This design was run with modified .lib files in place of the original ASAP7 PDK's. Gate delays, capacitances and power were changed (see the excerpt below), so these are not the results of the original ASAP7. The PDK's .lef, .gds and wire RC files are unchanged.

## src/rtl/wta_aer.sv

```systemverilog
// Winner-take-all arbiter and address-event encoder with lateral inhibition and a show-ahead event FIFO.
// Define WTA_AER_TIMESTAMP_EN to build the timestamp counter and per-event timestamp storage.
module wta_aer #(
    parameter int NEURONS      = 25,
    parameter int ADDR_W       = 5,
    parameter int DEPTH        = 4,
    parameter int INHIB_CYCLES = 3,
    parameter int TS_W         = 16
) (
    input  logic               clk,
    input  logic               rstb,
    input  logic [NEURONS-1:0] spikes,
    output logic               latinhib,
    output logic               ev_valid,
    input  logic               ev_ready,
    output logic [ADDR_W-1:0]  ev_addr,
    output logic [TS_W-1:0]    ev_ts,
    output logic [7:0]         drop_cnt,
    output logic               busy
);

    localparam int PTR_W = (DEPTH > 1) ? $clog2(DEPTH) : 1;
    localparam int CNT_W = $clog2(DEPTH + 1);
    localparam int POP_W = $clog2(NEURONS + 1);
    localparam int SUM_W = POP_W + 9;
    localparam int IC_W  = (INHIB_CYCLES > 1) ? $clog2(INHIB_CYCLES) : 1;

    localparam logic [IC_W-1:0]  INHIB_LOAD = IC_W'(INHIB_CYCLES - 1);
    localparam logic [CNT_W-1:0] DEPTH_C    = CNT_W'(DEPTH);
    localparam logic [PTR_W-1:0] PTR_ONE    = PTR_W'(1);

    localparam logic [0:0] S_IDLE    = 1'b0;
    localparam logic [0:0] S_INHIBIT = 1'b1;

    function automatic logic [POP_W-1:0] popcount(input logic [NEURONS-1:0] v);
        logic [POP_W-1:0] c;
        c = {POP_W{1'b0}};
        for (int i = 0; i < NEURONS; i++) begin
            c = c + POP_W'(v[i]);
        end
        return c;
    endfunction

    function automatic logic [ADDR_W-1:0] lowest_index(input logic [NEURONS-1:0] v);
        logic [ADDR_W-1:0] idx;
        idx = {ADDR_W{1'b0}};
        for (int i = NEURONS - 1; i >= 0; i--) begin
            if (v[i]) begin
                idx = ADDR_W'(i);
            end else begin
                idx = idx;
            end
        end
        return idx;
    endfunction

    logic [0:0]        state_r, state_nx_s;
    logic [IC_W-1:0]   icnt_r, icnt_nx_s;
    logic              latinhib_r, latinhib_nx_s;
    logic [7:0]        drop_cnt_r, drop_cnt_nx_s;
    logic [CNT_W-1:0]  count_r, count_nx_s;
    logic [PTR_W-1:0]  wr_ptr_r, rd_ptr_r;
    logic              valid_r, busy_r;
    logic [ADDR_W-1:0] head_addr_r, head_addr_nx_s;
    logic [ADDR_W-1:0] mem_addr_r [DEPTH];

    logic              any_s, pop_s, push_req_s, push_s, load_new_s, load_next_s;
    logic [ADDR_W-1:0] winner_s;
    logic [SUM_W-1:0]  drop_s, sum_s;

    assign any_s    = |spikes;
    assign winner_s = lowest_index(spikes);
    assign pop_s    = valid_r & ev_ready;

    // Arbitration, inhibit sequencing and per-cycle drop accounting.
    always_comb begin
        state_nx_s    = state_r;
        icnt_nx_s     = icnt_r;
        latinhib_nx_s = latinhib_r;
        push_req_s    = 1'b0;
        drop_s        = {SUM_W{1'b0}};
        case (state_r)
            S_IDLE: begin
                if (any_s) begin
                    state_nx_s    = S_INHIBIT;
                    icnt_nx_s     = INHIB_LOAD;
                    latinhib_nx_s = 1'b1;
                    push_req_s    = 1'b1;
                    drop_s        = SUM_W'(popcount(spikes)) - SUM_W'(1);
                end else begin
                    latinhib_nx_s = 1'b0;
                end
            end
            S_INHIBIT: begin
                drop_s = SUM_W'(popcount(spikes));
                if (icnt_r == {IC_W{1'b0}}) begin
                    state_nx_s    = S_IDLE;
                    latinhib_nx_s = 1'b0;
                end else begin
                    icnt_nx_s     = icnt_r - IC_W'(1);
                    latinhib_nx_s = 1'b1;
                end
            end
            default: begin
                state_nx_s    = S_IDLE;
                icnt_nx_s     = {IC_W{1'b0}};
                latinhib_nx_s = 1'b0;
            end
        endcase

        // A full FIFO still accepts when the head leaves on the same edge.
        push_s = push_req_s & ((count_r < DEPTH_C) | pop_s);
        if (push_req_s & ~push_s) begin
            drop_s = drop_s + SUM_W'(1);
        end else begin
            drop_s = drop_s;
        end

        sum_s = SUM_W'(drop_cnt_r) + drop_s;
        if (sum_s > SUM_W'(255)) begin
            drop_cnt_nx_s = 8'hFF;
        end else begin
            drop_cnt_nx_s = sum_s[7:0];
        end
    end

    // FIFO occupancy and head-register selection.
    always_comb begin
        case ({push_s, pop_s})
            2'b10:   count_nx_s = count_r + CNT_W'(1);
            2'b01:   count_nx_s = count_r - CNT_W'(1);
            default: count_nx_s = count_r;
        endcase

        load_new_s  = push_s & ((count_r == {CNT_W{1'b0}}) | (pop_s & (count_r == CNT_W'(1))));
        load_next_s = pop_s & (count_r > CNT_W'(1));

        if (load_new_s) begin
            head_addr_nx_s = winner_s;
        end else if (load_next_s) begin
            head_addr_nx_s = mem_addr_r[rd_ptr_r + PTR_ONE];
        end else begin
            head_addr_nx_s = head_addr_r;
        end
    end

    // Control, status and head registers with synchronous reset.
    always_ff @(posedge clk) begin
        if (rstb) begin
            state_r     <= S_IDLE;
            icnt_r      <= {IC_W{1'b0}};
            latinhib_r  <= 1'b0;
            drop_cnt_r  <= 8'd0;
            count_r     <= {CNT_W{1'b0}};
            wr_ptr_r    <= {PTR_W{1'b0}};
            rd_ptr_r    <= {PTR_W{1'b0}};
            valid_r     <= 1'b0;
            busy_r      <= 1'b0;
            head_addr_r <= {ADDR_W{1'b0}};
        end else begin
            state_r     <= state_nx_s;
            icnt_r      <= icnt_nx_s;
            latinhib_r  <= latinhib_nx_s;
            drop_cnt_r  <= drop_cnt_nx_s;
            count_r     <= count_nx_s;
            wr_ptr_r    <= push_s ? (wr_ptr_r + PTR_ONE) : wr_ptr_r;
            rd_ptr_r    <= pop_s ? (rd_ptr_r + PTR_ONE) : rd_ptr_r;
            valid_r     <= (count_nx_s != {CNT_W{1'b0}});
            busy_r      <= (state_nx_s == S_INHIBIT) | (count_nx_s != {CNT_W{1'b0}});
            head_addr_r <= head_addr_nx_s;
        end
    end

    // Event address storage; contents are only read behind valid pointers.
    always_ff @(posedge clk) begin
        if (push_s) begin
            mem_addr_r[wr_ptr_r] <= winner_s;
        end else begin
            mem_addr_r[wr_ptr_r] <= mem_addr_r[wr_ptr_r];
        end
    end

`ifdef WTA_AER_TIMESTAMP_EN
    logic [TS_W-1:0] ts_r, head_ts_r, head_ts_nx_s;
    logic [TS_W-1:0] mem_ts_r [DEPTH];

    // Head timestamp follows the same selection as the head address.
    always_comb begin
        if (load_new_s) begin
            head_ts_nx_s = ts_r;
        end else if (load_next_s) begin
            head_ts_nx_s = mem_ts_r[rd_ptr_r + PTR_ONE];
        end else begin
            head_ts_nx_s = head_ts_r;
        end
    end

    // Free-running timestamp and head timestamp register.
    always_ff @(posedge clk) begin
        if (rstb) begin
            ts_r      <= {TS_W{1'b0}};
            head_ts_r <= {TS_W{1'b0}};
        end else begin
            ts_r      <= ts_r + TS_W'(1);
            head_ts_r <= head_ts_nx_s;
        end
    end

    // Event timestamp storage.
    always_ff @(posedge clk) begin
        if (push_s) begin
            mem_ts_r[wr_ptr_r] <= ts_r;
        end else begin
            mem_ts_r[wr_ptr_r] <= mem_ts_r[wr_ptr_r];
        end
    end

    assign ev_ts = head_ts_r;
`else
    assign ev_ts = {TS_W{1'b0}};
`endif

    assign latinhib = latinhib_r;
    assign ev_valid = valid_r;
    assign ev_addr  = head_addr_r;
    assign drop_cnt = drop_cnt_r;
    assign busy     = busy_r;

endmodule

```

## config.mk

```make
export PLATFORM = asap7
export DESIGN_NAME = wta_aer
export DESIGN_NICKNAME = d
export VERILOG_FILES = /design/src/rtl/wta_aer.sv
export SDC_FILE = /design/constraint.sdc
export NUM_CORES = 1
export LEC_CHECK = 0
export BC_NLDM_LIB_FILES = /design/modified/asap7sc7p5t_AO_RVT_FF_nldm_211120.lib /design/modified/asap7sc7p5t_INVBUF_RVT_FF_nldm_220122.lib /design/modified/asap7sc7p5t_OA_RVT_FF_nldm_211120.lib /design/modified/asap7sc7p5t_SIMPLE_RVT_FF_nldm_211120.lib /design/modified/asap7sc7p5t_SEQ_RVT_FF_nldm_220123.lib
export CORE_ASPECT_RATIO = 1.25
export CORE_UTILIZATION = 60
export CORNER = BC
export CTS_BUF_LIST = BUFx8_ASAP7_75t_R
export DETAILED_ROUTE_END_ITERATION = 8
export DONT_BUFFER_PORTS = 1
export PLACE_DENSITY = 0.78
export SLEW_MARGIN = 10
export SYNTH_ARGS = -nofsm -noshare
export SYNTH_HDL_FRONTEND = slang
export SYNTH_SLANG_ARGS = --single-unit
```

## constraint.sdc

```tcl
# times in ps, capacitances in fF
create_clock -name clk -period 750 [get_ports clk]
set_clock_uncertainty 5 [all_clocks]
set_input_delay 112.5 -clock clk [delete_from_list [all_inputs] [get_ports clk]]
set_output_delay 112.5 -clock clk [all_outputs]
set_load 0.5 [all_outputs]
```

## asap7_excerpts/config.mk

```make
# Some lines of asap7/config.mk
# A value set with ?= is a default, which the design's own settings replace.
export DONT_USE_CELLS          = *x1p*_ASAP7* *xp*_ASAP7*
export DONT_USE_CELLS          += SDF* ICG*
export PLACE_DENSITY ?= 0.60
export MIN_ROUTING_LAYER       ?= M2
export MIN_CLK_ROUTING_LAYER   ?= M4
export MAX_ROUTING_LAYER       ?= M7
```

## asap7_excerpts/tech.lef

```lef
# Some lines of asap7/lef/asap7_tech_1x_201209.lef
LAYER M1
  TYPE ROUTING ;
  DIRECTION VERTICAL ;
  PITCH 0.036 ;
  WIDTH 0.018 ;
END M1
LAYER M2
  TYPE ROUTING ;
  DIRECTION HORIZONTAL ;
  WIDTH 0.018 ;
  PITCH 0.045 0.036 ;
END M2
LAYER M3
  TYPE ROUTING ;
  DIRECTION VERTICAL ;
  PITCH 0.036 ;
  WIDTH 0.018 ;
END M3
LAYER M4
  TYPE ROUTING ;
  DIRECTION HORIZONTAL ;
  PITCH 0.048 ;
  WIDTH 0.024 ;
END M4
LAYER M5
  TYPE ROUTING ;
  DIRECTION VERTICAL ;
  PITCH 0.048 ;
  WIDTH 0.024 ;
END M5
LAYER M6
  TYPE ROUTING ;
  DIRECTION HORIZONTAL ;
  PITCH 0.064 ;
  WIDTH 0.032 ;
END M6
LAYER M7
  TYPE ROUTING ;
  DIRECTION VERTICAL ;
  PITCH 0.064 ;
  WIDTH 0.032 ;
  TYPE ROUTING ;
  DIRECTION VERTICAL ;
END M7
# Some lines of asap7/lef/asap7sc7p5t_28_R_1x_220121a.lef
SITE asap7sc7p5t
  CLASS CORE ;
  SIZE 0.054 BY 0.270 ;
END asap7sc7p5t
```

## asap7_excerpts/setRC.tcl

```tcl
# Some lines of asap7/setRC.tcl
# kohm/um and fF/um, for estimates until the routed wires are extracted.
set_layer_rc -layer M2 -resistance 4.62311E-02 -capacitance 1.84542E-01
set_layer_rc -layer M3 -resistance 3.63251E-02 -capacitance 1.53955E-01
set_layer_rc -layer M4 -resistance 2.03083E-02 -capacitance 1.89434E-01
set_layer_rc -layer M5 -resistance 1.93005E-02 -capacitance 1.71593E-01
set_layer_rc -layer M6 -resistance 1.18619E-02 -capacitance 1.76146E-01
set_layer_rc -layer M7 -resistance 1.25311E-02 -capacitance 1.47030E-01
set_wire_rc -signal -resistance 3.23151E-02 -capacitance 1.73323E-01
set_wire_rc -clock -resistance 5.13971E-02 -capacitance 1.44549E-01
```

## asap7_excerpts/modified/cells.lib

```liberty
/* modified .lib (not the original values) */
/* Excerpt of the modified library that the flow read. It holds, for a selection of cell families,
   the type with the most total area after synthesis of the first run. Some cells of the worst setup
   path after layout of the first run are included. Some of that path's arcs have their delay table,
   with only the index points near the path's slews and loads. Of an arc's conditions, only those
   that set its delay on the path are kept. The other tables are samples, cut to their first index
   points. All files have the units and conditions of the first. Other cells, attributes and tables
   are omitted. */
/* /design/modified/asap7sc7p5t_AO_RVT_FF_nldm_211120.lib (modified) */
library (asap7sc7p5t_AO_RVT_FF_nldm_211120) {
  delay_model : table_lookup;
  capacitive_load_unit (1,ff);
  leakage_power_unit : "1pW";
  time_unit : "1ps";
  voltage_unit : "1V";
  nom_voltage : 0.77;
  lu_table_template (delay_template_7x7_x1) {
    variable_1 : input_net_transition;
    variable_2 : total_output_net_capacitance;
  }
  cell (AO21x1_ASAP7_75t_R) {
    area : 0.08748;
    leakage_power () {
      value : 77.0942;
    }
    pin (Y) {
      direction : output;
      function : "(A1 * A2) + (B)";
    }
    pin (A1) {
      direction : input;
      capacitance : 0.706809;
    }
    pin (A2) {
      direction : input;
      capacitance : 0.722957;
    }
    pin (B) {
      direction : input;
      capacitance : 0.723288;
    }
  }
  cell (AOI211x1_ASAP7_75t_R) {
    area : 0.17496;
    pin (Y) {
      direction : output;
      function : "(!A1 * !B * !C) + (!A2 * !B * !C)";
      timing () {
        related_pin : "B";
        timing_sense : negative_unate;
        timing_type : combinational;
        when : "(!A1 * A2 * !C)";
        cell_fall (delay_template_7x7_x1) {
          index_1 ("5, 10, 20");
          index_2 ("1.44, 2.88, 5.76");
          values ( \
            "4.81905, 6.80659, 10.7011", \
            "5.71933, 7.70246, 11.62", \
            "7.32842, 9.57197, 13.4972" \
          );
        }
      }
    }
    pin (A1) {
      direction : input;
      capacitance : 1.04398;
    }
    pin (A2) {
      direction : input;
      capacitance : 1.13658;
    }
    pin (B) {
      direction : input;
      capacitance : 1.11158;
    }
    pin (C) {
      direction : input;
      capacitance : 1.20804;
    }
  }
}
/* /design/modified/asap7sc7p5t_INVBUF_RVT_FF_nldm_220122.lib (modified) */
library (asap7sc7p5t_INVBUF_RVT_FF_nldm_211120) {
  lu_table_template (delay_template_7x7_x1) {
    variable_1 : input_net_transition;
    variable_2 : total_output_net_capacitance;
  }
  power_lut_template (power_template_7x7_x1) {
    variable_1 : input_transition_time;
    variable_2 : total_output_net_capacitance;
  }
  cell (BUFx2_ASAP7_75t_R) {
    area : 0.0729;
    leakage_power () {
      value : 124.379;
    }
    pin (Y) {
      direction : output;
      function : "A";
      timing () {
        related_pin : "A";
        timing_sense : positive_unate;
        timing_type : combinational;
        cell_rise (delay_template_7x7_x1) {
          index_1 ("5, 10");
          index_2 ("1.44, 2.88, 5.76");
          values ( \
            "8.9831, 10.6021, 13.4728", \
            "10.0625, 11.6773, 14.5498" \
          );
        }
      }
    }
    pin (A) {
      direction : input;
      capacitance : 0.444322;
    }
  }
  cell (INVx1_ASAP7_75t_R) {
    area : 0.04374;
    leakage_power () {
      value : 58.7092;
    }
    pin (Y) {
      direction : output;
      function : "!A";
      timing () {
        related_pin : "A";
        timing_sense : negative_unate;
        timing_type : combinational;
        cell_fall (delay_template_7x7_x1) {
          index_1 ("5, 10, 20, 40, 80");
          index_2 ("0.72, 1.44, 2.88, 5.76");
          values ( \
            "3.28549, 4.46515, 6.81054, 11.4794", \
            "4.1373, 5.5557, 7.95879, 12.5822", \
            "5.20898, 7.11214, 10.0512, 14.8744", \
            "6.54571, 9.11169, 13.086, 19.0749", \
            "8.12427, 11.5675, 16.8147, 24.9388" \
          );
        }
      }
      internal_power () {
        related_pin : "A";
        rise_power (power_template_7x7_x1) {
          index_1 ("5, 10");
          index_2 ("0.72, 1.44");
          values ( \
            "0.213876, 0.220273", \
            "0.205926, 0.209776" \
          );
        }
      }
    }
    pin (A) {
      direction : input;
      capacitance : 0.629019;
    }
  }
}
/* /design/modified/asap7sc7p5t_OA_RVT_FF_nldm_211120.lib (modified) */
library (asap7sc7p5t_OA_RVT_FF_nldm_211120) {
  lu_table_template (delay_template_7x7_x1) {
    variable_1 : input_net_transition;
    variable_2 : total_output_net_capacitance;
  }
  cell (OA211x2_ASAP7_75t_R) {
    area : 0.11664;
    leakage_power () {
      value : 93.3895;
    }
    pin (Y) {
      direction : output;
      function : "(A1 * B * C) + (A2 * B * C)";
    }
    pin (A1) {
      direction : input;
      capacitance : 0.427521;
    }
    pin (A2) {
      direction : input;
      capacitance : 0.450631;
    }
    pin (B) {
      direction : input;
      capacitance : 0.345243;
    }
    pin (C) {
      direction : input;
      capacitance : 0.353336;
    }
  }
  cell (OA21x2_ASAP7_75t_R) {
    area : 0.10206;
    pin (Y) {
      direction : output;
      function : "(A1 * B) + (A2 * B)";
      timing () {
        related_pin : "B";
        timing_sense : positive_unate;
        timing_type : combinational;
        when : "(A1 * A2)";
        cell_fall (delay_template_7x7_x1) {
          index_1 ("5, 10");
          index_2 ("1.44, 2.88, 5.76");
          values ( \
            "10.5975, 12.3689, 15.4705", \
            "12.0149, 13.7643, 16.8692" \
          );
        }
      }
    }
    pin (A1) {
      direction : input;
      capacitance : 0.488502;
    }
    pin (A2) {
      direction : input;
      capacitance : 0.512307;
    }
    pin (B) {
      direction : input;
      capacitance : 0.502694;
    }
  }
}
/* /design/modified/asap7sc7p5t_SIMPLE_RVT_FF_nldm_211120.lib (modified) */
library (asap7sc7p5t_SIMPLE_RVT_FF_nldm_250407) {
  lu_table_template (delay_template_7x7) {
    variable_1 : input_net_transition;
    variable_2 : total_output_net_capacitance;
  }
  power_lut_template (power_template_7x7) {
    variable_1 : input_transition_time;
    variable_2 : total_output_net_capacitance;
  }
  cell (AND2x2_ASAP7_75t_R) {
    area : 0.08748;
    cell_leakage_power : 127.945;
    leakage_power () {
      value : 127.945;
    }
    pin (Y) {
      direction : output;
      function : "(A * B)";
    }
    pin (A) {
      direction : input;
      capacitance : 0.475043;
    }
    pin (B) {
      direction : input;
      capacitance : 0.484689;
    }
  }
  cell (AND4x2_ASAP7_75t_R) {
    area : 0.11664;
    pin (Y) {
      direction : output;
      function : "(A * B * C * D)";
      timing () {
        related_pin : "D";
        timing_sense : positive_unate;
        timing_type : combinational;
        cell_rise (delay_template_7x7) {
          index_1 ("5, 10, 20, 40");
          index_2 ("2.88, 5.76, 11.52");
          values ( \
            "29.8595, 35.24, 44.3078", \
            "30.4902, 35.8687, 44.9373", \
            "31.5443, 36.921, 45.9905", \
            "33.2443, 38.6723, 47.7781" \
          );
        }
      }
    }
    pin (A) {
      direction : input;
      capacitance : 0.551752;
    }
    pin (B) {
      direction : input;
      capacitance : 0.515459;
    }
    pin (C) {
      direction : input;
      capacitance : 0.513548;
    }
    pin (D) {
      direction : input;
      capacitance : 0.528442;
    }
  }
  cell (FAx1_ASAP7_75t_R) {
    area : 0.20412;
    cell_leakage_power : 130.887;
    leakage_power () {
      value : 130.887;
    }
    pin (CON) {
      direction : output;
      function : "(!A * !B) + (!A * !CI) + (!B * !CI)";
      internal_power () {
        related_pin : "CI";
        rise_power (power_template_7x7) {
          index_1 ("5, 10");
          index_2 ("0.72, 1.44, 2.88");
          values ( \
            "0.761125, 0.766367, 0.770228", \
            "0.749924, 0.758144, 0.765243" \
          );
        }
      }
    }
    pin (SN) {
      direction : output;
      function : "(A * B * !CI) + (A * !B * CI) + (!A * B * CI) + (!A * !B * !CI)";
      timing () {
        related_pin : "CON";
        timing_sense : negative_unate;
        timing_type : combinational_rise;
        when : "(!A * !B * CI)";
        cell_rise (delay_template_7x7) {
          index_1 ("20, 40, 80");
          index_2 ("0.72, 1.44, 2.88");
          values ( \
            "12.3089, 15.504, 20.9608", \
            "15.9854, 20.2116, 27.0807", \
            "20.9592, 26.5298, 35.763" \
          );
        }
      }
    }
    pin (A) {
      direction : input;
      capacitance : 2.20674;
    }
    pin (B) {
      direction : input;
      capacitance : 2.42134;
    }
    pin (CI) {
      direction : input;
      capacitance : 1.78339;
    }
  }
  cell (NAND2x1_ASAP7_75t_R) {
    area : 0.08748;
    cell_leakage_power : 61.3392;
    leakage_power () {
      value : 61.3392;
    }
    pin (Y) {
      direction : output;
      function : "(!A) + (!B)";
      timing () {
        related_pin : "A";
        timing_sense : negative_unate;
        timing_type : combinational;
        cell_rise (delay_template_7x7) {
          index_1 ("5, 10, 20");
          index_2 ("0.72, 1.44");
          values ( \
            "5.9713, 7.51304", \
            "7.23336, 8.78431", \
            "9.46661, 11.312" \
          );
        }
      }
    }
    pin (A) {
      direction : input;
      capacitance : 1.01424;
    }
    pin (B) {
      direction : input;
      capacitance : 1.01572;
    }
  }
  cell (NOR2x1_ASAP7_75t_R) {
    area : 0.08748;
    cell_leakage_power : 55.5062;
    leakage_power () {
      value : 55.5062;
    }
    pin (Y) {
      direction : output;
      function : "(!A * !B)";
      timing () {
        related_pin : "A";
        timing_sense : negative_unate;
        timing_type : combinational;
        cell_rise (delay_template_7x7) {
          index_1 ("5, 10, 20");
          index_2 ("0.72, 1.44, 2.88");
          values ( \
            "6.79579, 8.68784, 12.3885", \
            "8.01646, 9.9689, 13.688", \
            "9.58907, 11.9169, 16.0495" \
          );
        }
      }
    }
    pin (A) {
      direction : input;
      capacitance : 1.02407;
    }
    pin (B) {
      direction : input;
      capacitance : 1.03794;
    }
  }
  cell (OR3x1_ASAP7_75t_R) {
    area : 0.08748;
    cell_leakage_power : 108.482;
    leakage_power () {
      value : 108.482;
    }
    pin (Y) {
      direction : output;
      function : "(A) + (B) + (C)";
      timing () {
        related_pin : "C";
        timing_sense : positive_unate;
        timing_type : combinational;
        cell_fall (delay_template_7x7) {
          index_1 ("5, 10");
          index_2 ("0.72, 1.44");
          values ( \
            "12.2438, 13.8354", \
            "12.7921, 14.3831" \
          );
        }
      }
    }
    pin (A) {
      direction : input;
      capacitance : 0.601399;
    }
    pin (B) {
      direction : input;
      capacitance : 0.564132;
    }
    pin (C) {
      direction : input;
      capacitance : 0.594567;
    }
  }
  cell (TIELOx1_ASAP7_75t_R) {
    area : 0.04374;
    cell_leakage_power : 1.20633;
    leakage_power () {
      value : 1.20633;
    }
    pin (L) {
      direction : output;
      function : "0";
    }
  }
  cell (XNOR2x2_ASAP7_75t_R) {
    area : 0.16038;
    cell_leakage_power : 273.226;
    leakage_power () {
      value : 273.226;
    }
    pin (Y) {
      direction : output;
      function : "(A * B) + (!A * !B)";
      timing () {
        related_pin : "A";
        timing_sense : non_unate;
        timing_type : combinational;
        cell_rise (delay_template_7x7) {
          index_1 ("5, 10, 20");
          index_2 ("1.44, 2.88");
          values ( \
            "16.3809, 18.1721", \
            "17.2937, 19.0892", \
            "18.8912, 20.6844" \
          );
        }
      }
    }
    pin (A) {
      direction : input;
      capacitance : 0.898259;
    }
    pin (B) {
      direction : input;
      capacitance : 0.841902;
    }
  }
}
/* /design/modified/asap7sc7p5t_SEQ_RVT_FF_nldm_220123.lib (modified) */
library (asap7sc7p5t_SEQ_RVT_FF_nldm_220123) {
  lu_table_template (delay_template_7x7) {
    variable_1 : input_net_transition;
    variable_2 : total_output_net_capacitance;
  }
  power_lut_template (passive_power_template_7x1) {
    variable_1 : input_transition_time;
  }
  cell (DFFHQNx1_ASAP7_75t_R) {
    area : 0.2916;
    leakage_power () {
      value : 220.019;
    }
    pin (QN) {
      direction : output;
      function : "IQN";
      timing () {
        related_pin : "CLK";
        timing_sense : non_unate;
        timing_type : rising_edge;
        cell_rise (delay_template_7x7) {
          index_1 ("5, 10");
          index_2 ("0.72, 1.44, 2.88");
          values ( \
            "21.9407, 24.106, 27.6464", \
            "22.9631, 25.1025, 28.6469" \
          );
        }
      }
    }
    pin (CLK) {
      direction : input;
      capacitance : 0.54811;
      internal_power () {
        when : "(!D * !QN)";
        fall_power (passive_power_template_7x1) {
          index_1 ("5, 10");
          values ( \
            "1.2263, 1.2164" \
          );
        }
      }
    }
    pin (D) {
      direction : input;
      capacitance : 0.652417;
    }
    ff (IQN,IQNN) {
      clocked_on : "CLK";
      next_state : "!D";
    }
  }
}
```

# results with the modified .lib
* Word-level counts from Yosys, hierarchy flattened
Memory sizes are Yosys's and may differ from the RTL's.
Index checks and enable logic that the tools add are counted.
** Cells by class
- Magnitude comparators :: 3
- Multiplexer cells :: 43
- Reduce and logical (&&, ||, !) cells :: 7
- Equal/unequal tests :: 6
- Bitwise gates (word level) :: 12
- Add/sub/neg operators :: 32
** Operators with widths (count)
- 5-bit 2-to-1 mux :: 28
- 5-bit by 1-bit adder with 5-bit output :: 20
- 14-bit 2-to-1 mux :: 2
- 14-bit case mux with 2 select lines :: 1
- 25-bit OR reduction :: 1
- 14-bit by 1-bit adder with 14-bit output, second input constant :: 1
- 8-bit by 14-bit adder with 14-bit output :: 1
- 14-bit by 8-bit greater-than comparator with 1-bit output, second input constant :: 1
- 8-bit 2-to-1 mux :: 1
- 1-bit bitwise AND :: 6
- 1-bit 2-to-1 mux :: 6
- 3-bit case mux with 2 select lines :: 1
- 5-bit by 1-bit subtractor with 6-bit output, second input constant :: 1
- 4-bit by 1-bit adder with 5-bit output :: 1
- 2-bit by 1-bit adder with 2-bit output, second input constant :: 2
- 3-bit by 1-bit adder with 4-bit output :: 1
- 2-bit 2-to-1 mux :: 2
- 2-bit != test, second input constant :: 2
- 1-bit OR :: 4
- 2-bit case mux with 2 select lines :: 1
- 2-bit AND reduction :: 2
- 2-bit by 1-bit adder with 3-bit output :: 1
- 3-bit by 1-bit adder with 3-bit output, second input constant :: 1
- 3-bit by 1-bit equality test with 1-bit output, second input constant :: 1
- 14 further kinds :: 15
** Storage, ports and cells
- Bits of input ports :: 28
- Bits in registers :: 25
- Logic and storage cells :: 113
- Bits in writable memories :: 20
- Output and inout bits :: 32
- Memories kept :: 1
** Memories
- mem_addr_r :: depth 4, bits a word 5, rd ports 1, clocked after memory_dff 0, write ports 1, line 65 : logic [ADDR_W-1:0] mem_addr_r [DEPTH];

* Longest topological paths before layout
Gate-level depths: netlist of the first run.
- Depth after elaboration :: 32
- Depth in mapped cells :: 25
- Mapped depth without buffers :: 25

* Worst setup path before layout of the first run
OpenSTA, ideal clock, no wires.
- Path type :: input port to flip-flop
- Start :: input spikes[1]
- End :: register drop_cnt_r[7], in the netlist drop_cnt[7]
- Data arrival time :: 638.7 ps
- Required time :: 735.1 ps
- Path buffers :: 0
- Setup slack :: 96.4 ps
- Cell stages on the path :: 23
- Library setup time :: 9.9 ps
- Path through :: FAx1 > FAx1 > INVx1 > FAx1 > INVx1 > FAx1 > FAx1 > FAx1 > INVx1 > FAx1 > INVx1 > FAx1 > INVx1 > AND4x2 > OA211x2 > AOI211x1 > FAx1 > INVx1 > OA211x2 > OR4x1 > OA21x2 > OR3x1 > AOI21x1
** Between the ends
- Word-level cells in the longest chain between the ends :: 32
- Elaborated cells on any way between the ends :: 38
- Those cells by class :: 27 x add/sub; 1 x order compare; 6 x mux; 3 x bitwise; 1 x reduce/logical
** RTL lines
- from (decl) :: line 12 : input logic [NEURONS-1:0] spikes,
- 1-bit by 1-bit adder with 2-bit output :: line 39 : c = c + POP_W'(v[i]);
- 2-bit by 1-bit adder with 3-bit output :: line 39
- 3-bit by 1-bit adder with 4-bit output :: line 39
- 4-bit by 1-bit adder with 5-bit output :: line 39
- 5-bit by 1-bit adder with 5-bit output (20 in series) :: line 39
- 5-bit by 1-bit subtractor with 6-bit output :: line 89 : drop_s = SUM_W'(popcount(spikes)) - SUM_W'(1);
- 14-bit 2-to-1 mux :: line 84 : if (any_s) begin
- 14-bit case mux with 2 select lines :: line 82 : case (state_r)
- 14-bit by 1-bit adder with 14-bit output :: line 114 : drop_s = drop_s + SUM_W'(1);
- 14-bit 2-to-1 mux * :: line 113 : if (push_req_s & ~push_s) begin
- 8-bit by 14-bit adder with 14-bit output * :: line 119 : sum_s = SUM_W'(drop_cnt_r) + drop_s;
- 14-bit by 8-bit greater-than comparator with 1-bit output :: line 120 : if (sum_s > SUM_W'(255)) begin
- 8-bit 2-to-1 mux * :: line 120
- to (signal assigned) :: line 164 : drop_cnt_r <= drop_cnt_nx_s;
- to (decl) :: line 60 : logic [7:0] drop_cnt_r, drop_cnt_nx_s;
Every way passes the cells marked *; elsewhere a longest branch is shown, timed or not.
A chain may end at the register's enable or synchronous reset.

* Worst setup path after layout of the first run
- Start :: input spikes[7]
- End :: register drop_cnt_r[7], in the netlist drop_cnt[7]
** Between the ends
- Word-level cells in the longest chain between the ends :: 26
- Elaborated cells on any way between the ends :: 32
- Those cells by class :: 21 x add/sub; 1 x order compare; 6 x mux; 3 x bitwise; 1 x reduce/logical
** RTL lines (line)
- 5-bit by 1-bit adder with 5-bit output (18 in series) :: 39
- 5-bit by 1-bit subtractor with 6-bit output :: 89
- 14-bit 2-to-1 mux :: 84
- 14-bit case mux with 2 select lines :: 82
- 14-bit by 1-bit adder with 14-bit output :: 114
- 14-bit 2-to-1 mux * :: 113
- 8-bit by 14-bit adder with 14-bit output * :: 119
- 14-bit by 8-bit greater-than comparator with 1-bit output :: 120
- 8-bit 2-to-1 mux * :: 120
Marks and branches as above.

* Use of the excerpt's cells after synthesis of the first run
** Instances and area
- DFFHQNx1 :: count 45, total area 13.122 um^2
- FAx1 :: count 20, total area 4.082 um^2
- INVx1 :: count 81, total area 3.543 um^2
- AO21x1 :: count 36, total area 3.149 um^2
- NOR2x1 :: count 28, total area 2.449 um^2
- BUFx2 :: count 29, total area 2.114 um^2
- OA211x2 :: count 18, total area 2.100 um^2
- OA21x2 :: count 18, total area 1.837 um^2
- XNOR2x2 :: count 11, total area 1.764 um^2
- AND2x2 :: count 18, total area 1.575 um^2
- NAND2x1 :: count 15, total area 1.312 um^2
- OR3x1 :: count 15, total area 1.312 um^2
- AOI211x1 :: count 4, total area 0.700 um^2
- AND4x2 :: count 1, total area 0.117 um^2
- TIELOx1 :: count 1, total area 0.044 um^2
- other types (21) :: count 88, total area 10.031 um^2
- total :: count 428, total area 49.251 um^2

* Worst setup path after layout of the first run, arc by arc
Extracted parasitics: loads include the wires, and delays are computed at the effective capacitance, not at the whole load.
** Start of the path
- Path type :: input port to flip-flop
- Arrival at the input port :: 112.5 ps
** Arcs
- INVx1 :: timing arc A to Y, transitions rise to fall, wire delay to the input 0.1 ps, input transition 0.2 ps, fanout 3, load capacitance 3.85 fF, arc delay 7.0 ps
- FAx1 :: timing arc B to CON, transitions fall to rise, wire delay to the input 0.4 ps, input transition 15.0 ps, fanout 5, load capacitance 4.87 fF, arc delay 37.7 ps
- FAx1 :: timing arc CON to SN, transitions rise to fall, wire delay to the input 0.0 ps, input transition 67.9 ps, fanout 1, load capacitance 0.69 fF, arc delay 15.4 ps
- INVx1 :: timing arc A to Y, transitions fall to rise, wire delay to the input 0.1 ps, input transition 21.8 ps, fanout 1, load capacitance 1.92 fF, arc delay 9.4 ps
- FAx1 :: timing arc CI to CON, transitions rise to fall, wire delay to the input 0.1 ps, input transition 12.0 ps, fanout 5, load capacitance 4.47 fF, arc delay 27.3 ps
- FAx1 :: timing arc CON to SN, transitions fall to rise, wire delay to the input 0.0 ps, input transition 55.4 ps, fanout 1, load capacitance 0.88 fF, arc delay 19.0 ps
- INVx1 :: timing arc A to Y, transitions rise to fall, wire delay to the input 0.1 ps, input transition 30.6 ps, fanout 1, load capacitance 2.51 fF, arc delay 10.7 ps
- FAx1 :: timing arc B to CON, transitions fall to rise, wire delay to the input 0.2 ps, input transition 13.8 ps, fanout 1, load capacitance 2.25 fF, arc delay 24.5 ps
- FAx1 :: timing arc CON to SN, transitions rise to fall, wire delay to the input 0.0 ps, input transition 43.6 ps, fanout 1, load capacitance 0.74 fF, arc delay 13.7 ps
- INVx1 :: timing arc A to Y, transitions fall to rise, wire delay to the input 0.0 ps, input transition 24.9 ps, fanout 1, load capacitance 1.85 fF, arc delay 9.7 ps
- FAx1 :: timing arc CI to SN, transitions rise to fall, wire delay to the input 0.1 ps, input transition 12.3 ps, fanout 1, load capacitance 1.93 fF, arc delay 41.6 ps
- FAx1 :: timing arc CI to CON, transitions fall to rise, wire delay to the input 0.2 ps, input transition 40.4 ps, fanout 1, load capacitance 2.38 fF, arc delay 31.8 ps
- (+6 left out)
- FAx1 :: timing arc CON to SN, transitions rise to fall, wire delay to the input 0.0 ps, input transition 69.5 ps, fanout 4, load capacitance 3.00 fF, arc delay 28.5 ps
- INVx1 :: timing arc A to Y, transitions fall to rise, wire delay to the input 0.2 ps, input transition 61.0 ps, fanout 1, load capacitance 0.62 fF, arc delay 9.1 ps
- AND4x2 :: timing arc D to Y, transitions rise to rise, wire delay to the input 0.0 ps, input transition 10.9 ps, fanout 4, load capacitance 3.15 fF, arc delay 31.0 ps
- OA211x2 :: timing arc C to Y, transitions rise to rise, wire delay to the input 0.2 ps, input transition 17.8 ps, fanout 1, load capacitance 1.41 fF, arc delay 18.6 ps
- AOI211x1 :: timing arc B to Y, transitions rise to fall, wire delay to the input 0.2 ps, input transition 8.6 ps, fanout 2, load capacitance 3.93 fF, arc delay 8.7 ps
- FAx1 :: timing arc B to CON, transitions fall to rise, wire delay to the input 0.4 ps, input transition 29.8 ps, fanout 3, load capacitance 3.01 fF, arc delay 33.0 ps
- INVx1 :: timing arc A to Y, transitions rise to fall, wire delay to the input 0.2 ps, input transition 48.4 ps, fanout 2, load capacitance 0.99 fF, arc delay 7.9 ps
- OA211x2 :: timing arc A2 to Y, transitions fall to fall, wire delay to the input 0.0 ps, input transition 10.2 ps, fanout 1, load capacitance 0.66 fF, arc delay 18.8 ps
- OR4x1 :: timing arc D to Y, transitions fall to fall, wire delay to the input 0.0 ps, input transition 7.8 ps, fanout 2, load capacitance 1.36 fF, arc delay 17.6 ps
- OA21x2 :: timing arc B to Y, transitions fall to fall, wire delay to the input 0.1 ps, input transition 8.3 ps, fanout 1, load capacitance 0.63 fF, arc delay 10.5 ps
- OR3x1 :: timing arc C to Y, transitions fall to fall, wire delay to the input 0.0 ps, input transition 5.3 ps, fanout 1, load capacitance 1.38 fF, arc delay 13.7 ps
- AOI21x1 :: timing arc A2 to Y, transitions fall to rise, wire delay to the input 0.1 ps, input transition 7.5 ps, fanout 1, load capacitance 0.80 fF, arc delay 4.9 ps
** End of the path
- Data arrival time :: 679.3 ps
- Required time :: 764.0 ps
- Setup slack :: 84.7 ps

# results with the modified .lib
==> flow_metrics.py, run 1 <==
metrics = {
    "sta": {
        "fin_crit_ps": 665,
        "max_slew_margin_pct": 74.5,
        "finalCritPeriodShare_pct": 88.7,
        "finalHoldViolCount": 0,
        "rsz0062_at_grt": "no",
        "worst_pin_slew_ps": 81.5,
        "setup_viol": 0,
        "maxSlewViolCount": 0,
        "fmax_mhz": 1500,
        "fin_ws_ps": 84.7,
        "fin_tns_setup_ps": 0,
    },
    "worst_setup_path": {
        "cp.required_ps": 764,
        "cp-start-kind": "input pin",
        "cpMostUsedCell": "FAx1",
        "cp_num_buf_inv": 8,
        "crit_slowest_cell": "FAx1",
        "slowest_delay_ps": 64,
        "path_max_fanout": 5,
        "path_class": "input pin to flop",
        "cp_top_family": "adder cells",
        "critPathCaptureType": "flop",
        "worst_ep_arrival_time_ps": 679,
    },
    "yosys": {
        "syn_area_sq_um": 49.3,
        "synth-xor-area-share_pct": 4.59,
        "netlist-cell-type-count": 36,
        "synth_seq_area_share_pct": 26.6,
        "yosys_warnings": 1,
        "synth_comb_area_leader": "compound AO/OA/AOI/OAI gates",
        "yosys_most_used_dff": "DFFHQNx1",
        "syn_avg_cell_area_sq_um": 0.115,
        "yosys.area_share.simple_pct": 22.7,
        "ys_ff_latch": 45,
        "synth-compound-area-share_pct": 24.0,
        "synthCells": 428,
        "synthAdderAreaFrac_pct": 9.35,
        "async_flop_share_pct": 0,
    },
    "power_and_ir_drop": {
        "power.density_mw_per_mm2": 19200,
        "leakage_nw": 39.5,
        "peakVddDrop_mv": 5.26,
        "total_power_w": 0.000972,
    },
    "clocking": {
        "cts_resized": 0,
        "cts-hold-fix-buffers": 0,
        "cts-root-buf": "BUFx8",
        "htree_levels": 2,
        "cts_buffers": 5,
        "cts_tree": "done",
        "cts_buffer_depth": 2,
        "postCtsSetupRepairBufs": 0,
        "clk_pin_slew_ps": 9,
        "cts_num_sinks": 45,
        "clock_latency_ps": 25,
    },
    "place": {
        "dpl.hpwl_microns": 682,
        "gp_congestion": 0.582,
        "port_buffers": 0,
        "place_ws_ps": 57.8,
        "dpl-instance-area_sq_um": 49.6,
    },
    "final_layout": {
        "area.growth.synth_to_final_pct": 2.75,
        "fin_area_sq_um": 50.6,
        "layout_commonest_cell": "INVx1",
        "final_cell_mix": "INVx1 (81), DFFHQNx1 (45), AO21x1 (36)",
        "nNetsFinal": 466,
        "drive_above_1_share_pct": 24.2,
        "num_antenna_cells": 0,
        "utilization_pct": 63.0,
    },
    "job": {
        "drv_cap": 0,
    },
    "route": {
        "topRoutingLayerUsed": "M5",
        "via_count": 3271,
        "drt_iter0_markers": 93,
        "drt-m2-wl_microns": 275,
        "postRouteWirelength_microns": 816,
        "avgRoutedWirePerCell_microns": 1.66,
        "ant_nets": 0,
        "firstDrtPassIters": 2,
        "avgViaCountPerCell": 6.65,
        "wl_m4_microns": 96,
        "dr_wl_m3_microns": 418,
        "drc": 0,
    },
    "global_routing": {
        "overflow": 0,
        "grt_use_total_pct": 8.60,
        "grt_max_degree": 22,
        "grt_pass1_vias": 3217,
        "grt_first_pass_wirelength_microns": 1390,
    },
    "floorplan": {
        "start_util_pct": 61.3,
        "core_region_area_sq_um": 80.4,
        "die_area_sq_um": 123,
        "io_pins": 60,
        "die_w_microns": 10.1,
        "die_h_microns": 12.1,
        "rows": 37,
    },
    "hold_path": {
        "hp-class": "flop to flop",
    },
    "outcome": {
        "status": "complete, no violations",
    },
}
-- cells by family after synthesis --
logic type	Yosys count
flops	45
buf+inv	115
other cells	1
simple gates	121
fa+ha+maj	24
compound gates	108
xor+xnor	14
-- state kept, by name, summed over array words and instances (netlist names), 2 cells and up --
name and count:
count_r 3, drop_cnt 8, ev_addr 5, icnt_r 2
mem_addr_r 20, rd_ptr_r 2, wr_ptr_r 2
-- worst register-to-register path: cells and delay by family, from the launching register on --
kind                       cells  stage delay (ps)
AOI/OAI and AO/OA              4               52
and+or+nand+nor                4               63
DFF                            1               35
buffers and inverters          3               37
adders and majority gates      2               41
-- synth_stat cells, drive strengths merged (5+ instances only) --
cell type,n,area (sq um)
INV,81,3.54
DFFHQN,45,13.1
AO21,36,3.15
BUF,34,2.67
NOR2,29,2.60
FA,20,4.08
AND2,19,1.72
OA211,18,2.10
OA21,18,1.84
AOI21,17,1.98
NAND2,16,1.46
OR3,15,1.31
OR2,13,1.14
OR4,13,1.36
XNOR2,11,1.76
AND3,9,0.787
OAI21,7,0.816
AO221,6,0.889
AND4,5,0.525
-- power by group --
group          leakage (nW)  switching (W)  internal (W)
combinational          27.7       0.000254      0.000389
clock                  1.29      0.0000313     0.0000325
sequential             10.5      0.0000234      0.000242
total                  39.5       0.000309      0.000663
-- cell type report --
type	instances	area (sq um)
inverter	81	3.54
multi-input combinational	267	29.9
sequential	45	13.1
tap	74	2.16
timing repair buffer	2	0.175
clock buffer	5	0.875
clock inverter	2	0.160
tie	16	0.700
fill	455	29.8
-- path summary, 6_finish.rpt --
check	depth (start not counted)	to	slack, ps	start
max reg2reg	13	drop_cnt[7]$_SDFF_PP0_	512	latinhib$_SDFF_PP0_
min reg2reg	1	drop_cnt[7]$_SDFF_PP0_	20	drop_cnt[7]$_SDFF_PP0_
min	1	drop_cnt[7]$_SDFF_PP0_	20	drop_cnt[7]$_SDFF_PP0_
max	25	drop_cnt[7]$_SDFF_PP0_	85	spikes[7]
-- through the flow --
stage | cells | hold WS [ps]
floorplan | 443 | 17.9
global placement | 485 | 18.4
detailed placement | 485 | 19.4
CTS | 492 | 19.6
global route | 492 | 20.6
finish | 492 | 19.7
-- layer usage --
layer  GRT usage, %  vias up
M7                0        -
M6                0        0
M5             2.33        0
M4             3.58       36
M3             18.5      193
M2             17.4     1741
M1                -     1301
Power figures use the tool's default switching activity.
==> run 2: changes to the inputs <==
clock period = 720 ps   (was 750 ps; I/O delays follow)
# results with the modified .lib
==> run 2 against run 1 <==
Compared with the run above: hold slack lost 0.78 ps; highest routed layer unchanged; flip-flop and latch count is the same; routed wire length grew 1.1%; die area is the same; utilization grew 0.51 points; sequential power grew 4%; critical path type unchanged; setup slack lost 18 ps; register-to-register slack lost 29 ps.
==> flow_metrics.py, run 2 (synthesis gave the netlist of run 1 again) <==
metrics = {
    "route": {
        "via_count": 3333,
        "postRouteWirelength_microns": 825,
        "avgViaCountPerCell": 6.76,
        "dr_wl_m3_microns": 419,
        "drt_iter0_markers": 90,
        "ant_nets": 0,
        "wl_m4_microns": 94,
        "avgRoutedWirePerCell_microns": 1.67,
        "drc": 0,
        "firstDrtPassIters": 4,
        "drt-m2-wl_microns": 280,
    },
    "clocking": {
        "cts_num_sinks": 45,
        "cts-hold-fix-buffers": 0,
        "cts_tree": "done",
        "cts-root-buf": "BUFx8",
        "htree_levels": 2,
        "postCtsSetupRepairBufs": 0,
        "clock_latency_ps": 26,
        "cts_buffer_depth": 2,
        "clk_pin_slew_ps": 10,
        "cts_buffers": 5,
        "cts_resized": 0,
    },
    "worst_setup_path": {
        "crit_slowest_cell": "FAx1",
        "path_class": "input pin to flop",
        "worst_ep_arrival_time_ps": 668,
        "cpMostUsedCell": "FAx1",
        "cp_top_family": "adder cells",
        "critPathCaptureType": "flop",
        "reg2reg_from": "latinhib$_SDFF_PP0_",
        "path_max_fanout": 5,
        "cp_num_buf_inv": 8,
        "rrSetupSlack_ps": 483,
        "slowest_delay_ps": 64,
        "cp.required_ps": 735,
        "r2r_cells": 13,
        "r2r_end": "drop_cnt[7]$_SDFF_PP0_",
        "cp-start-kind": "input pin",
        "crit_start": "spikes[7]",
    },
    "sta": {
        "fin_crit_ps": 653,
        "worst_pin_slew_ps": 79.2,
        "finalHoldViolCount": 0,
        "maxSlewViolCount": 0,
        "holdWs_ps": 18.9,
        "setup_viol": 0,
        "fmax_mhz": 1530,
        "fin_tns_setup_ps": 0,
        "finalCritPeriodShare_pct": 90.7,
        "max_slew_margin_pct": 75.3,
        "rsz0062_at_grt": "no",
    },
    "final_layout": {
        "fill_cells": 457,
        "register_area_sq_um": 13.1,
        "drive_above_1_share_pct": 24.3,
        "top_register": "mem_addr_r",
        "num_antenna_cells": 0,
        "multiInputGateArea_sq_um": 29.9,
        "area.growth.synth_to_final_pct": 3.58,
        "nNetsFinal": 466,
        "largest_register_ffs": 20,
        "final_cell_mix": "INVx1 (81), DFFHQNx1 (45), AO21x1 (36)",
        "layout_commonest_cell": "INVx1",
    },
    "floorplan": {
        "core_region_area_sq_um": 80.4,
        "io_pins": 60,
        "rows": 37,
        "start_util_pct": 61.3,
        "die_h_microns": 12.1,
        "die_w_microns": 10.1,
        "die_area_sq_um": 123,
    },
    "outcome": {
        "status": "complete, no violations",
    },
    "global_routing": {
        "grt_first_pass_wirelength_microns": 1390,
        "overflow": 0,
        "grt_use_total_pct": 8.59,
        "grt_max_degree": 22,
        "grt_pass1_vias": 3202,
    },
    "power_and_ir_drop": {
        "power.density_mw_per_mm2": 20000,
        "leakage_nw": 39.8,
        "peakVddDrop_mv": 5.90,
    },
    "place": {
        "gp_congestion": 0.582,
        "dpl.hpwl_microns": 682,
        "port_buffers": 0,
    },
    "job": {
        "drv_cap": 0,
    },
    "hold_path": {
        "whs_path_depth": 1,
        "hp-class": "flop to flop",
        "holdPathEnd": "drop_cnt[7]$_SDFF_PP0_",
        "worstHoldStart": "drop_cnt[7]$_SDFF_PP0_",
    },
}
run 2: cell types whose count changed in the layout (fill, tap and decap cells not counted):
cell / change
INVx3: -1
INVx6: +1
INVx4: -1
INVx5: +1
CKINVDCx6p67: +1
run 2: final cells by class:
| class | count | share of cell area, % |
|---|---|---|
| multi-input cells | 267 | 58.6 |
| flip-flops and latches | 45 | 25.7 |
| inverters | 81 | 6.94 |
| well taps | 74 | 4.23 |
| clock buffers | 5 | 1.71 |
| tie cells | 16 | 1.37 |
| clock inverters | 3 | 1.11 |
| repair buffers | 2 | 0.343 |
run 2: metal layers:
| layer | part of all wire [%] | track usage (%) |
|---|---|---|
| M2 | 34 | 17.6 |
| M3 | 51 | 18.1 |
| M4 | 11 | 3.51 |
| M5 | 3.6 | 2.67 |
| M6 | 0 | 0 |
| M7 | 0 | 0 |
run 2: report_power, final:
group          internal [W]  total (W)  switching [W]  leakage, nW
combinational      0.000405   0.000670       0.000266         27.7
clock             0.0000373  0.0000752      0.0000379         1.62
sequential         0.000252   0.000276      0.0000241         10.5
total              0.000694    0.00102       0.000328         39.8
run 2: worst register-to-register path, delay by kind of cell (launching register included):
| kind | cells | stage delay (ps) |
|---|---|---|
| and+or+nand+nor | 4 | 62 |
| AOI/OAI and AO/OA | 4 | 51 |
| adders and majority gates | 2 | 40 |
| buffers and inverters | 3 | 38 |
| DFF | 1 | 36 |
run 2: how the worst max path moves through the flow:
stage	endpoint	depth (start not counted)	slack, ps
finish	drop_cnt[7]$_SDFF_PP0_	25	67
global route	drop_cnt[7]$_SDFF_PP0_	25	39
CTS	drop_cnt[7]$_SDFF_PP0_	25	66
detailed placement	drop_cnt[7]$_SDFF_PP0_	25	37
global placement	drop_cnt[7]$_SDFF_PP0_	25	44
floorplan	drop_cnt[7]$_SDFF_PP0_	23	71
run 2: metrics by stage:
step	cells	util, %	instance area (sq um)	total power (W)	worst slack (ps)
5_1_grt	493	63.5	51.0	0.00105	39.4
4_1_cts	493	63.5	51.0	0.00102	66.3
3_5_place_dp	485	61.7	49.6	0.000950	37.2
6_report	493	63.5	51.0	0.00102	66.8
2_1_floorplan	443	-	49.9	0.000913	70.9
3_3_place_gp	485	61.7	49.6	0.000945	44.0
